File: src/rtl/adder_seq.sv
// Multi-digit sequential adder: feeds WIDTH-bit operands through an external 2-bit adder
// stage one digit per cycle, LSB first. Optional signed-overflow output under ADDER_SEQ_OVERFLOW_EN.
module adder_seq #(
  parameter int unsigned WIDTH = 8
) (
  input  logic             clk,
  input  logic             reset,
  input  logic             io_in_valid,
  output logic             io_in_ready,
  input  logic [WIDTH-1:0] io_in_lhs,
  input  logic [WIDTH-1:0] io_in_rhs,
  input  logic             io_in_cin,
  output logic [1:0]       io_add_lhs,
  output logic [1:0]       io_add_rhs,
  output logic             io_add_cin,
  input  logic [1:0]       io_add_sum,
  input  logic             io_add_cout,
  output logic             io_out_valid,
  input  logic             io_out_ready,
  output logic [WIDTH-1:0] io_out_sum,
  output logic             io_out_cout
`ifdef ADDER_SEQ_OVERFLOW_EN
  ,
  output logic             io_out_ovf
`endif
);

  localparam int unsigned DIGITS = WIDTH / 2;
  localparam int unsigned IdxW   = (DIGITS > 1) ? $clog2(DIGITS) : 1;
  localparam logic [IdxW-1:0] LastIdx = IdxW'(DIGITS - 1);

  generate
    if ((WIDTH < 2) || ((WIDTH % 2) != 0)) begin : g_width_check
      $error("adder_seq: WIDTH must be an even number >= 2");
    end
  endgenerate

  typedef enum logic [1:0] {
    StIdle,
    StRun,
    StDone
  } state_e;

  state_e             state_q, state_d;
  logic [WIDTH-1:0]   lhs_q, lhs_d;
  logic [WIDTH-1:0]   rhs_q, rhs_d;
  logic [WIDTH-1:0]   sum_q, sum_d;
  logic               carry_q, carry_d;
  logic [IdxW-1:0]    idx_q, idx_d;
  logic [WIDTH+1:0]   sum_cat;
  logic               last_step;

  // Operands shift right so the current digit is always in bits [1:0]; the sum fills
  // from the top so digit 0 ends up at the bottom after DIGITS steps.
  assign sum_cat   = {io_add_sum, sum_q};
  assign last_step = (state_q == StRun) && (idx_q == LastIdx);

  always_ff @(posedge clk) begin
    if (reset) begin
      state_q <= StIdle;
      lhs_q   <= '0;
      rhs_q   <= '0;
      sum_q   <= '0;
      carry_q <= 1'b0;
      idx_q   <= '0;
    end else begin
      state_q <= state_d;
      lhs_q   <= lhs_d;
      rhs_q   <= rhs_d;
      sum_q   <= sum_d;
      carry_q <= carry_d;
      idx_q   <= idx_d;
    end
  end

  always_comb begin
    state_d      = state_q;
    lhs_d        = lhs_q;
    rhs_d        = rhs_q;
    sum_d        = sum_q;
    carry_d      = carry_q;
    idx_d        = idx_q;
    io_in_ready  = 1'b0;
    io_out_valid = 1'b0;
    io_out_sum   = '0;
    io_out_cout  = 1'b0;
    io_add_lhs   = 2'b00;
    io_add_rhs   = 2'b00;
    io_add_cin   = 1'b0;

    unique case (state_q)
      StIdle: begin
        io_in_ready = 1'b1;
        if (io_in_valid) begin
          lhs_d   = io_in_lhs;
          rhs_d   = io_in_rhs;
          carry_d = io_in_cin;
          idx_d   = '0;
          sum_d   = '0;
          state_d = StRun;
        end
      end
      StRun: begin
        io_add_lhs = lhs_q[1:0];
        io_add_rhs = rhs_q[1:0];
        io_add_cin = carry_q;
        sum_d      = sum_cat[WIDTH+1:2];
        carry_d    = io_add_cout;
        lhs_d      = lhs_q >> 2;
        rhs_d      = rhs_q >> 2;
        idx_d      = idx_q + 1'b1;
        if (last_step) begin
          state_d = StDone;
        end
      end
      StDone: begin
        io_out_valid = 1'b1;
        io_out_sum   = sum_q;
        io_out_cout  = carry_q;
        if (io_out_ready) begin
          state_d = StIdle;
        end
      end
      default: state_d = StIdle;
    endcase
  end

`ifdef ADDER_SEQ_OVERFLOW_EN
  logic ovf_q, ovf_d;

  always_ff @(posedge clk) begin
    if (reset) begin
      ovf_q <= 1'b0;
    end else begin
      ovf_q <= ovf_d;
    end
  end

  // On the last step lhs_q[1]/rhs_q[1] hold the original operand MSBs.
  always_comb begin
    ovf_d = ovf_q;
    if ((state_q == StIdle) && io_in_valid) begin
      ovf_d = 1'b0;
    end else if (last_step) begin
      ovf_d = io_add_sum[1] ^ lhs_q[1] ^ rhs_q[1] ^ io_add_cout;
    end
  end

  assign io_out_ovf = (state_q == StDone) && ovf_q;
`endif

endmodule

File: config.mk
export PLATFORM = ihp-sg13g2
export DESIGN_NAME = adder_seq
export DESIGN_NICKNAME = d
export VERILOG_FILES = /design/src/rtl/adder_seq.sv
export SDC_FILE = /design/constraint.sdc
export NUM_CORES = 1
export LEC_CHECK = 0
export BUFFER_PORTS_ARGS = -buffer_cell sg13g2_buf_1
export CORE_MARGIN = 25
export CORE_UTILIZATION = 55
export DETAILED_ROUTE_END_ITERATION = 12
export PLACE_DENSITY = 0.83
export SKIP_LAST_GASP = 1
export SYNTH_ARGS = -nofsm -noshare
export SYNTH_HDL_FRONTEND = slang
export SYNTH_SLANG_ARGS = --single-unit
File: constraint.sdc
create_clock -name clk -period 1.1 [get_ports clk]
set_input_delay 0.055 -clock clk [delete_from_list [all_inputs] [get_ports clk]]
set_output_delay 0.055 -clock clk [all_outputs]
set_load 0.02 [all_outputs]
; ---- Word-level counts from Yosys, hierarchy flattened
; Index checks and enable logic that the tools add are counted.
[totals]
register_bits = 29
mem_bits_ro = 0
ramBits = 0
wordCells = 39
latch_bits = 0
n_memories = 0
[op_classes]
n_shift = 0
muxes = 21
bitwise = 0
multipliers = 0
n_lt_le_gt_ge = 0
reduce_logical = 5
eq_ne = 6
div_mod_pow = 0
addsub = 1
[ops]
columns = op, count
row1 = $pmux W8 S2, 3
row2 = $mux W8, 4
row3 = $mux W2, 6
row4 = $ne A2 B2 Y1 const B, 3
row5 = $pmux W2 S3, 1
row6 = $mux W1, 5
row7 = $eq A2 B2 Y1 const B, 2
row8 = $pmux W2 S2, 1
row9 = $reduce_and A3 Y1, 1
row10 = $add A2 B1 Y2 const B, 1
row11 = $eq A2 B1 Y1 const B, 1
row12 = $logic_not A2 Y1, 1
row13 = $pmux W1 S2, 1
row14 = $reduce_and A2 Y1, 1
row15 = $reduce_bool A2 Y1, 1
row16 = $logic_and A1 B1 Y1, 1

; ---- Longest topological paths before layout
; Gate-level depths: netlist (run 1).
[depth]
word_depth = 4
mapped_depth = 6
depth_no_buf = 3

; ---- Least setup slack after synthesis (run 1)
; No wires, ideal clock.
[synth_path]
path_kind = reg-to-reg
start = reg state_q[0]
end = reg sum_q[3]
setup_time_ns = 0.123
setup_slack_ns = 0.310
stages_incl_launch_ff = 6
path_buffers = 2
arrival_ns = 0.668
period_less_slack_ns = 0.790
path_cell_list = dfrbpq_1 -> buf_16 -> nor2b_2 -> buf_8 -> nand2_2 -> a21oi_2
[synth_between]
elab_chain_len = 3
[synth_lines]
columns = item, line
row1 = start: declaration, 44  ; state_e state_q, state_d;
row2 = start signal: assignment, 60  ; state_q <= StIdle;
row3 = start signal: assignment, 67  ; state_q <= state_d;
row4 = $eq A2 B1 Y1 or $logic_not A2 Y1 (tied branches), 91  ; unique case (state_q)
row5 = $reduce_bool A2 Y1 (no source line) or $ne A2 B2 Y1 (tied branches), n/a
row6 = $reduce_and A2 Y1 (no source line), n/a
row7 = end signal: assignment, 70  ; sum_q <= sum_d;
row8 = end: declaration, 47  ; logic [WIDTH-1:0] sum_q, sum_d;
; Parallel ways exist; a longest one is shown, timed or not.
; A chain may end at the register's enable or synchronous reset.

; ---- Final worst setup path (run 1)
[layout_path]
start = reg state_q[1]
end = out io_out_sum[1]
[layout_between]
elab_chain_len = 2
[layout_lines]
columns = item, line
row1 = $eq A2 B2 Y1, 91
row2 = $mux W8, 91
row3 = end: declaration, 20  ; output logic [WIDTH-1:0] io_out_sum,
; Every way passes these cells.

==> results.py, run 1 <==
metrics = {
    "outcome": {
        "outcome": "finished clean",
    },
    "setup_path": {
        "critPathMaxFanout": 8,
        "crit_type": "reg -> out",
        "crit_path_end_kind": "primary output",
        "cp.required_ns": 1.04,
        "crit_path_start_kind": "register",
        "worst_ep_arrival_time_ns": 0.96,
    },
    "logic_synthesis": {
        "synth_seq_area_share": 0.470,
        "synth-seq-cells": 29,
        "syn_inst": 170,
        "synth_largest_area_cell": "dfrbpq_1",
        "synth.area.top_cells": "dfrbpq_1 47%, mux2_1 7.8%, nor3_1 7.8%",
        "avgSynthCellArea_sq_um": 17.8,
        "synth_most_common_cell": "dfrbpq_1",
        "ys.flop_type": "dfrbpq_1",
        "synth_cell_types": 27,
        "synth_common_cells": "29 x dfrbpq_1, 26 x nor3_1, 24 x a21oi_1, 14 x and2_1, 14 x o21ai_1",
        "synth_top_area_share": 0.470,
        "yosysWarnings": 1,
        "syn_area_sq_um": 3020,
    },
    "routing": {
        "viasPerCell": 5.27,
        "route.metal4.wl_um": 97,
        "wl_per_cell_um": 22.6,
        "metal2Wirelength_um": 3240,
        "routed.top_layer": "Metal4",
        "drt_iter0_drc": 102,
        "ant_nets": 0,
        "vias": 1371,
        "drc_errors": 0,
        "wl_metal3_um": 2550,
        "first_pass_iters": 4,
        "wirelength_um": 5880,
    },
    "global_route": {
        "grt_usage": 0.0544,
        "first_global_vias": 1449,
        "antenna_found_initial": 0,
        "grt_start_max_net_pins": 9,
        "grt_pass1_wl_um": 9240,
        "overflow": 0,
    },
    "pwr": {
        "irDropWorstVdd_uv": 6400,
        "power_density_nw_per_um2": 638,
        "power.leakage_uw": 0.119,
        "total_power_uw": 2300,
    },
    "sta": {
        "hold_viol_final": 0,
        "drv_fanout": 0,
        "fin_ws_ns": 0.0858,
        "setup_viol": 0,
        "min_period_ns": 1.01,
        "max_slew.worst_pin.slew_ns": 0.189,
        "fmax_mhz": 986,
        "timing.final.crit_share": 0.922,
        "final_max_slew_viol_count": 0,
        "slew_headroom": 0.925,
        "skew_ns": 0.00357,
    },
    "place": {
        "dpl_worst_slack_ns": 0.148,
        "io_buffers": 39,
        "place_hpwl_um": 4590,
        "dp.cells": 239,
        "gp_congestion": 0.516,
    },
    "die": {
        "tap_cells": 0,
        "core_area_sq_um": 5270,
        "io_pins": 40,
        "initial_core_util": 0.573,
        "dieArea_sq_um": 15400,
        "rows": 19,
        "chipHeight_um": 124,
        "die_w_um": 124,
    },
    "clock_network": {
        "cts_tree": "done",
        "clockBufferDepth": 2,
        "cts_sinks": 29,
        "clkTransAtPathRegs_ns": 0.04,
        "cts_htree_levels": 3,
        "clk_latency_ns": 0.22,
        "cts_root_buffer": "buf_4",
        "cts_buffers": 9,
    },
    "finish": {
        "instances_no_fill": 260,
        "drive_above_1_share": 0.108,
        "finalNetCount": 283,
        "num_antenna_cells": 0,
        "area_delta_synth_final_pct": 19.5,
    },
    "worst_hold_path": {
        "hold_path.class": "in -> reg",
    },
    "run": {
        "cap_violations": 0,
    },
}
-- worst paths after layout --
kind / slack, ns / startpoint / to / depth (start not counted)
min: 0.02 / io_in_rhs[6] / rhs_q[6] / 3
max: 0.09 / state_q[1] / io_out_sum[1] / 4
min reg2reg: 0.30 / rhs_q[3] / rhs_q[3] / 2
max reg2reg: 0.10 / state_q[0] / carry_q / 6
-- routing by layer --
| layer | up-vias | track usage |
|---|---|---|
| Metal5 | - | 0 |
| Metal2 | 597 | 0.140 |
| Metal1 | 760 | - |
| Metal3 | 14 | 0.0842 |
| Metal4 | 0 | 0 |
-- logic make-up after synthesis --
| group | count (synthesis) | synth area share |
|---|---|---|
| AO/OA/AOI/OAI | 43 | 0.137 |
| AND/OR/NAND/NOR | 65 | 0.204 |
| flip-flops | 29 | 0.470 |
| multiplexers | 13 | 0.0780 |
| other | 1 | 0.00240 |
| buffers and inverters | 19 | 0.109 |
-- area by class of cell --
cell class	instances	area (sq um)
flip-flops and latches	29	1420
fillers	272	1660
multi-input cells	121	1270
clock inverters	3	16.3
clock buffers	9	131
tie cells	29	210
inverters	1	5.44
repair buffers	68	555
-- sequential cells by signal, summed over array words and instances, names as in the netlist --
name	flops
state_q	2
lhs_q	8
carry_q	1
sum_q	8
idx_q	2
rhs_q	8
-- stage by stage --
stage / area, sq um / setup TNS [ns] / util / hold slack (ns)
after floorplan: 3230 / 0 / - / 0.153
after global placement: 3350 / 0 / 0.636 / 0.223
after detailed placement: 3350 / 0 / 0.636 / 0.227
after CTS: 3540 / 0 / 0.671 / 0.00683
after global routing: 3610 / -0.0199 / 0.685 / 0.0149
final: 3610 / 0 / 0.685 / 0.0165
-- power breakdown --
group,switching [uW],internal (uW),total (uW)
sequential,24.4,1500,1520
clock,252,306,559
combinational,116,109,225
total,393,1910,2300
-- worst max-delay path, stage by stage, from the launching register on --
cell      delay, ns
dfrbpq_2       0.23
nor2b_2        0.16
buf_4          0.14
and2_1         0.09
buf_1          0.12
-- repair_timing --
item                                   in CTS  in global routing
hold buffers                                2                  1
resized for setup                           3                  2
setup endpoints to repair                  12                 12
endpoints found under the hold margin       2                  1
setup buffers                               0                  6
-- placed cells by master, fill, tap and decap left out, drive strengths merged, types with 2 or more instances in the layout --
| cell type | count |
|---|---|
| a21oi | 28 |
| nand3b | 4 |
| nor3 | 26 |
| buf | 74 |
| nor2b | 5 |
| nor2 | 2 |
| mux2 | 13 |
| nand2 | 8 |
| dlygate4sd3 | 3 |
| tiehi | 29 |
| dfrbpq | 29 |
| and2 | 14 |
| o21ai | 14 |
| inv | 4 |
| nand2b | 2 |
No activity file was read; power rests on OpenSTA's default activity.
==> run 2, diff against run 1 <==
- ABC_AREA: not set -> 1
- CORE_MARGIN: 25 -> 35
- PLACE_DENSITY: 0.83 -> 0.82
- SLEW_MARGIN: not set -> 20
==> results.py, run 2 <==
metrics = {
    "sta": {
        "tns_ns": 0,
        "final_max_slew_viol_count": 0,
        "grt_setup_unrepaired": "false",
        "fmax_mhz": 999,
        "slew_headroom": 0.867,
        "hold_viol_final": 0,
        "min_period_ns": 1.00,
        "skew_ns": 0.00290,
        "setup_viol": 0,
        "max_slew.worst_pin.slew_ns": 0.332,
        "timing.final.crit_share": 0.910,
        "drv_fanout": 0,
    },
    "die": {
        "dieArea_sq_um": 20900,
        "tap_cells": 0,
        "chipHeight_um": 145,
        "die_w_um": 145,
        "core_area_sq_um": 5340,
        "rows": 19,
        "initial_core_util": 0.574,
        "io_pins": 40,
    },
    "finish": {
        "num_antenna_cells": 0,
        "design_area_sq_um": 3730,
        "fin_util": 0.697,
        "layout_common_cells": "68 x nand2_1, 44 x buf_1, 29 x dfrbpq_1, 29 x tiehi, 23 x nor2_1",
        "num-fill-cells": 283,
        "area_delta_synth_final_pct": 21.6,
        "final_common_cell": "nand2_1",
        "finalNetCount": 332,
        "drive_above_1_share": 0.149,
        "top_regs": "lhs_q (8), rhs_q (8), sum_q (8)",
    },
    "setup_path": {
        "r2r-end": "rhs_q[2]",
        "critPathMaxFanout": 7,
        "cp_slowest_stage_delay_ns": 0.19,
        "critical_path.cell_chain": "buf_4 > nor2_2 > inv_2 > buf_2 > nor2b_1 > buf_2",
        "crit_path_start_kind": "register",
        "crit_path_end_kind": "primary output",
        "worst_path_most_repeated_cell": "buf_2",
        "cp.required_ns": 1.04,
        "cp_num_buf_inv": 4,
        "worst_ep_arrival_time_ns": 0.95,
        "reg2reg_depth": 5,
        "r2r-start": "state_q[0]",
        "r2r_slack_ns": 0.13,
        "crit_type": "reg -> out",
        "cp_top_family": "buffers and inverters",
        "cp_slowest_cell": "dfrbpq_1",
    },
    "global_route": {
        "first_global_vias": 1470,
        "grt_start_max_net_pins": 9,
        "grt_usage": 0.0400,
        "antenna_found_initial": 0,
        "grt_pass1_wl_um": 9330,
        "overflow": 0,
    },
    "logic_synthesis": {
        "synth_seq_area_share": 0.464,
        "synth.area.top_cells": "dfrbpq_1 46%, nand2_1 16%, nor2_1 5.7%",
        "ys.flop_type": "dfrbpq_1",
        "synth_common_cells": "68 x nand2_1, 29 x dfrbpq_1, 24 x nor2_1, 16 x inv_1, 16 x nor2b_1",
        "avgSynthCellArea_sq_um": 14.0,
        "synth_largest_area_cell": "dfrbpq_1",
        "synth_most_common_cell": "nand2_1",
        "synth_cell_types": 22,
        "syn_area_sq_um": 3060,
        "syn_inst": 219,
        "yosysWarnings": 1,
        "synth-seq-cells": 29,
        "synth_top_area_share": 0.464,
    },
    "clock_network": {
        "cts_buffers": 9,
        "cts_htree_levels": 3,
        "cts_sinks": 29,
        "cts_root_buffer": "buf_4",
        "clkTransAtPathRegs_ns": 0.04,
        "clockBufferDepth": 2,
        "clk_latency_ns": 0.22,
        "cts_tree": "done",
    },
    "outcome": {
        "outcome": "finished clean",
    },
    "routing": {
        "wirelength_um": 6020,
        "ant_nets": 0,
        "wl_per_cell_um": 19.5,
        "first_pass_iters": 4,
        "vias": 1429,
        "drt_iter0_drc": 45,
        "drc_errors": 0,
        "viasPerCell": 4.62,
    },
    "pwr": {
        "total_power_uw": 2320,
        "irDropWorstVdd_uv": 4360,
        "power.leakage_uw": 0.115,
        "power_density_nw_per_um2": 622,
    },
    "place": {
        "dpl-instance-area_sq_um": 3500,
        "gp_congestion": 0.525,
        "place_hpwl_um": 4730,
        "io_buffers": 39,
    },
    "worst_hold_path": {
        "hold_path.class": "in -> reg",
        "min_to": "lhs_q[7]",
        "worstHoldStart": "io_in_lhs[7]",
        "hold_depth": 3,
    },
    "run": {
        "cap_violations": 0,
    },
}
run 2: repair_timing:
item / 4_1_cts / 5_1_grt
gates resized for setup: 5 / 10
pin swaps: 0 / 1
cloned: 0 / 0
setup buffers: 0 / 1
hold buffers: 1 / 1
hold endpoints to repair: 1 / 1
setup endpoints to repair: 11 / 11
run 2: layer usage:
layer   wire length, um  track usage  vias to the layer above
Metal4               47            0                        0
Metal1                -            -                      844
Metal5                0            0                        -
Metal2             3420        0.105                      574
Metal3             2550       0.0600                       11
run 2: power breakdown:
part	switching (uW)	internal, uW
Combinational	139	102
Sequential	16.9	1490
Clock	257	306
run 2: area by class of cell:
type / count / area [sq um] / share of cell area
timing repair buffer: 60 / 495 / 0.133
tie: 29 / 210 / 0.0565
multi-input combinational: 161 / 1350 / 0.362
clock inverter: 3 / 16.3 / 0.00438
clock buffer: 9 / 131 / 0.0351
sequential: 29 / 1420 / 0.381
inverter: 18 / 105 / 0.0282
run 2: kinds of logic after synthesis:
| logic type | count (synthesis) | synth area share |
|---|---|---|
| compound gates | 17 | 0.0503 |
| buf+inv | 28 | 0.0953 |
| flops | 29 | 0.464 |
| other cells | 1 | 0.00237 |
| simple gates | 144 | 0.388 |
run 2: how the worst max path moves through the flow:
stage | from | to | slack (ns) | depth (start not counted)
2_1_floorplan | state_q[1] | io_out_sum[0] | 0.25 | 4
3_3_place_gp | state_q[0] | lhs_q[3] | 0.17 | 6
3_5_place_dp | state_q[0] | io_out_sum[0] | 0.13 | 6
4_1_cts | state_q[0] | io_out_sum[7] | 0.01 | 6
5_1_grt | state_q[0] | io_add_rhs[1] | 0.003 | 5
6_report | state_q[0] | io_out_sum[1] | 0.1 | 6
run 2: through the flow:
step,instances,hold WS [ns],setup slack (ns)
after floorplan,247,0.108,0.246
final,309,0.0122,0.0985
after global routing,309,0.00559,0.00293
after global placement,294,0.232,0.171
after detailed placement,294,0.231,0.135
after CTS,307,0.00472,0.0103
run 2: tightest hold or removal path, cell delays in order:
cell	delay, ns
buf_1	0.05
nand2_1	0.04
a21oi_1	0.05
==> run 3, diff against run 2 <==
- BUFFER_PORTS_ARGS: -buffer_cell sg13g2_buf_1 -> -buffer_cell sg13g2_buf_4
- REMOVE_ABC_BUFFERS: not set -> 1
==> results.py, run 3 (synthesis results as in run 2) <==
metrics = {
    "die": {
        "rows": 19,
        "core_area_sq_um": 5340,
        "chipHeight_um": 145,
        "initial_core_util": 0.574,
        "tap_cells": 0,
        "die_w_um": 145,
        "dieArea_sq_um": 20900,
        "io_pins": 40,
    },
    "global_route": {
        "grt_usage": 0.0401,
        "overflow": 0,
        "first_global_vias": 1543,
        "antenna_found_initial": 0,
        "grt_pass1_wl_um": 9630,
        "grt_start_max_net_pins": 9,
    },
    "routing": {
        "first_pass_iters": 4,
        "viasPerCell": 4.69,
        "wirelength_um": 5980,
        "vias": 1458,
        "drt_iter0_drc": 76,
        "ant_nets": 0,
        "drc_errors": 0,
        "wl_per_cell_um": 19.2,
    },
    "sta": {
        "grt_setup_unrepaired": "false",
        "drv_fanout": 0,
        "timing.final.crit_share": 0.924,
        "setup_viol": 0,
        "hold_viol_final": 0,
        "fmax_mhz": 984,
        "final_max_slew_viol_count": 0,
        "min_period_ns": 1.02,
        "skew_ns": 0.00475,
        "max_slew.worst_pin.slew_ns": 0.203,
        "tns_ns": 0,
        "slew_headroom": 0.919,
        "hold_slack_ns": 0.0182,
    },
    "finish": {
        "fin_util": 0.749,
        "num-fill-cells": 279,
        "top_regs": "lhs_q (8), rhs_q (8), sum_q (8)",
        "final_common_cell": "nand2_1",
        "multiInputGateArea_sq_um": 1350,
        "num_antenna_cells": 0,
        "finalNetCount": 334,
        "drive_above_1_share": 0.248,
        "layout_common_cells": "68 x nand2_1, 49 x buf_4, 29 x tiehi",
        "area_delta_synth_final_pct": 30.7,
        "register_area_sq_um": 1420,
        "instances_no_fill": 311,
    },
    "setup_path": {
        "crit_path_start_kind": "register",
        "reg2reg_depth": 7,
        "crit_type": "reg -> out",
        "worst_ep_arrival_time_ns": 0.96,
        "crit_path_end_kind": "primary output",
        "critPathMaxFanout": 8,
        "cp.required_ns": 1.04,
    },
    "pwr": {
        "irDropWorstVdd_uv": 7300,
        "power.leakage_uw": 0.102,
        "power_density_nw_per_um2": 587,
        "total_power_uw": 2350,
    },
    "place": {
        "gp_congestion": 0.499,
        "place_hpwl_um": 4890,
        "io_buffers": 39,
        "dp.cells": 297,
    },
    "outcome": {
        "outcome": "finished clean",
    },
    "clock_network": {
        "cts_tree": "done",
        "clockBufferDepth": 2,
        "clk_latency_ns": 0.21,
        "clkTransAtPathRegs_ns": 0.04,
        "cts_buffers": 9,
        "cts_htree_levels": 3,
        "cts_root_buffer": "buf_4",
        "cts_sinks": 29,
    },
    "worst_hold_path": {
        "hold_path.class": "in -> reg",
        "hold_depth": 3,
    },
    "run": {
        "cap_violations": 0,
    },
}
[run 3: worst paths after layout]
check | from | to | slack [ns]
hold / removal | io_add_sum[0] | sum_q[6] | 0.02
setup reg to reg | state_q[1] | lhs_q[1] | 0.19
setup / recovery | state_q[0] | io_out_sum[6] | 0.08
hold reg to reg | sum_q[1] | sum_q[1] | 0.30
[run 3: through the flow]
stage / setup slack, ns / instance area (sq um)
after floorplan: -0.197 / 3080
after global routing: 0.000401 / 4000
after global placement: 0.174 / 3800
after detailed placement: 0.133 / 3800
final: 0.0841 / 4000
after CTS: -0.00498 / 3970
[run 3: cell type report]
class,instances,area share
Multi-Input combinational cell,161,0.337
Inverter,18,0.0263
Sequential cell,29,0.356
Clock buffer,9,0.0326
Timing Repair Buffer,62,0.192
Tie cell,29,0.0526
Clock inverter,3,0.00408
[run 3: report_power, final]
group | internal [uW] | switching, uW | total, uW
combinational | 134 | 140 | 274
sequential | 1500 | 18.4 | 1510
clock | 307 | 255 | 561
[run 3: critical path, stage by stage (launching register included)]
cell and delay (ns):
dfrbpq_2 0.22, buf_8 0.10, nor2_2 0.07, inv_2 0.04, buf_2 0.10, nor2b_1 0.09
buf_4 0.12
[run 3: timing repair]
action                                  4_1_cts  5_1_grt
hold buffers                                  1        0
endpoints found under the hold margin         4        0
gates cloned                                  0        0
gates resized for setup                       4        4
endpoints found under the setup margin       13       12
setup buffers                                 0        1
pin swaps                                     0        0
[run 3: per-layer routing]
| metal | up-vias | wire, um | global-route usage |
|---|---|---|---|
| Metal4 | 0 | 80 | 0 |
| Metal3 | 14 | 2510 | 0.0607 |
| Metal1 | 842 | - | - |
| Metal2 | 602 | 3390 | 0.104 |
| Metal5 | - | 0 | 0 |
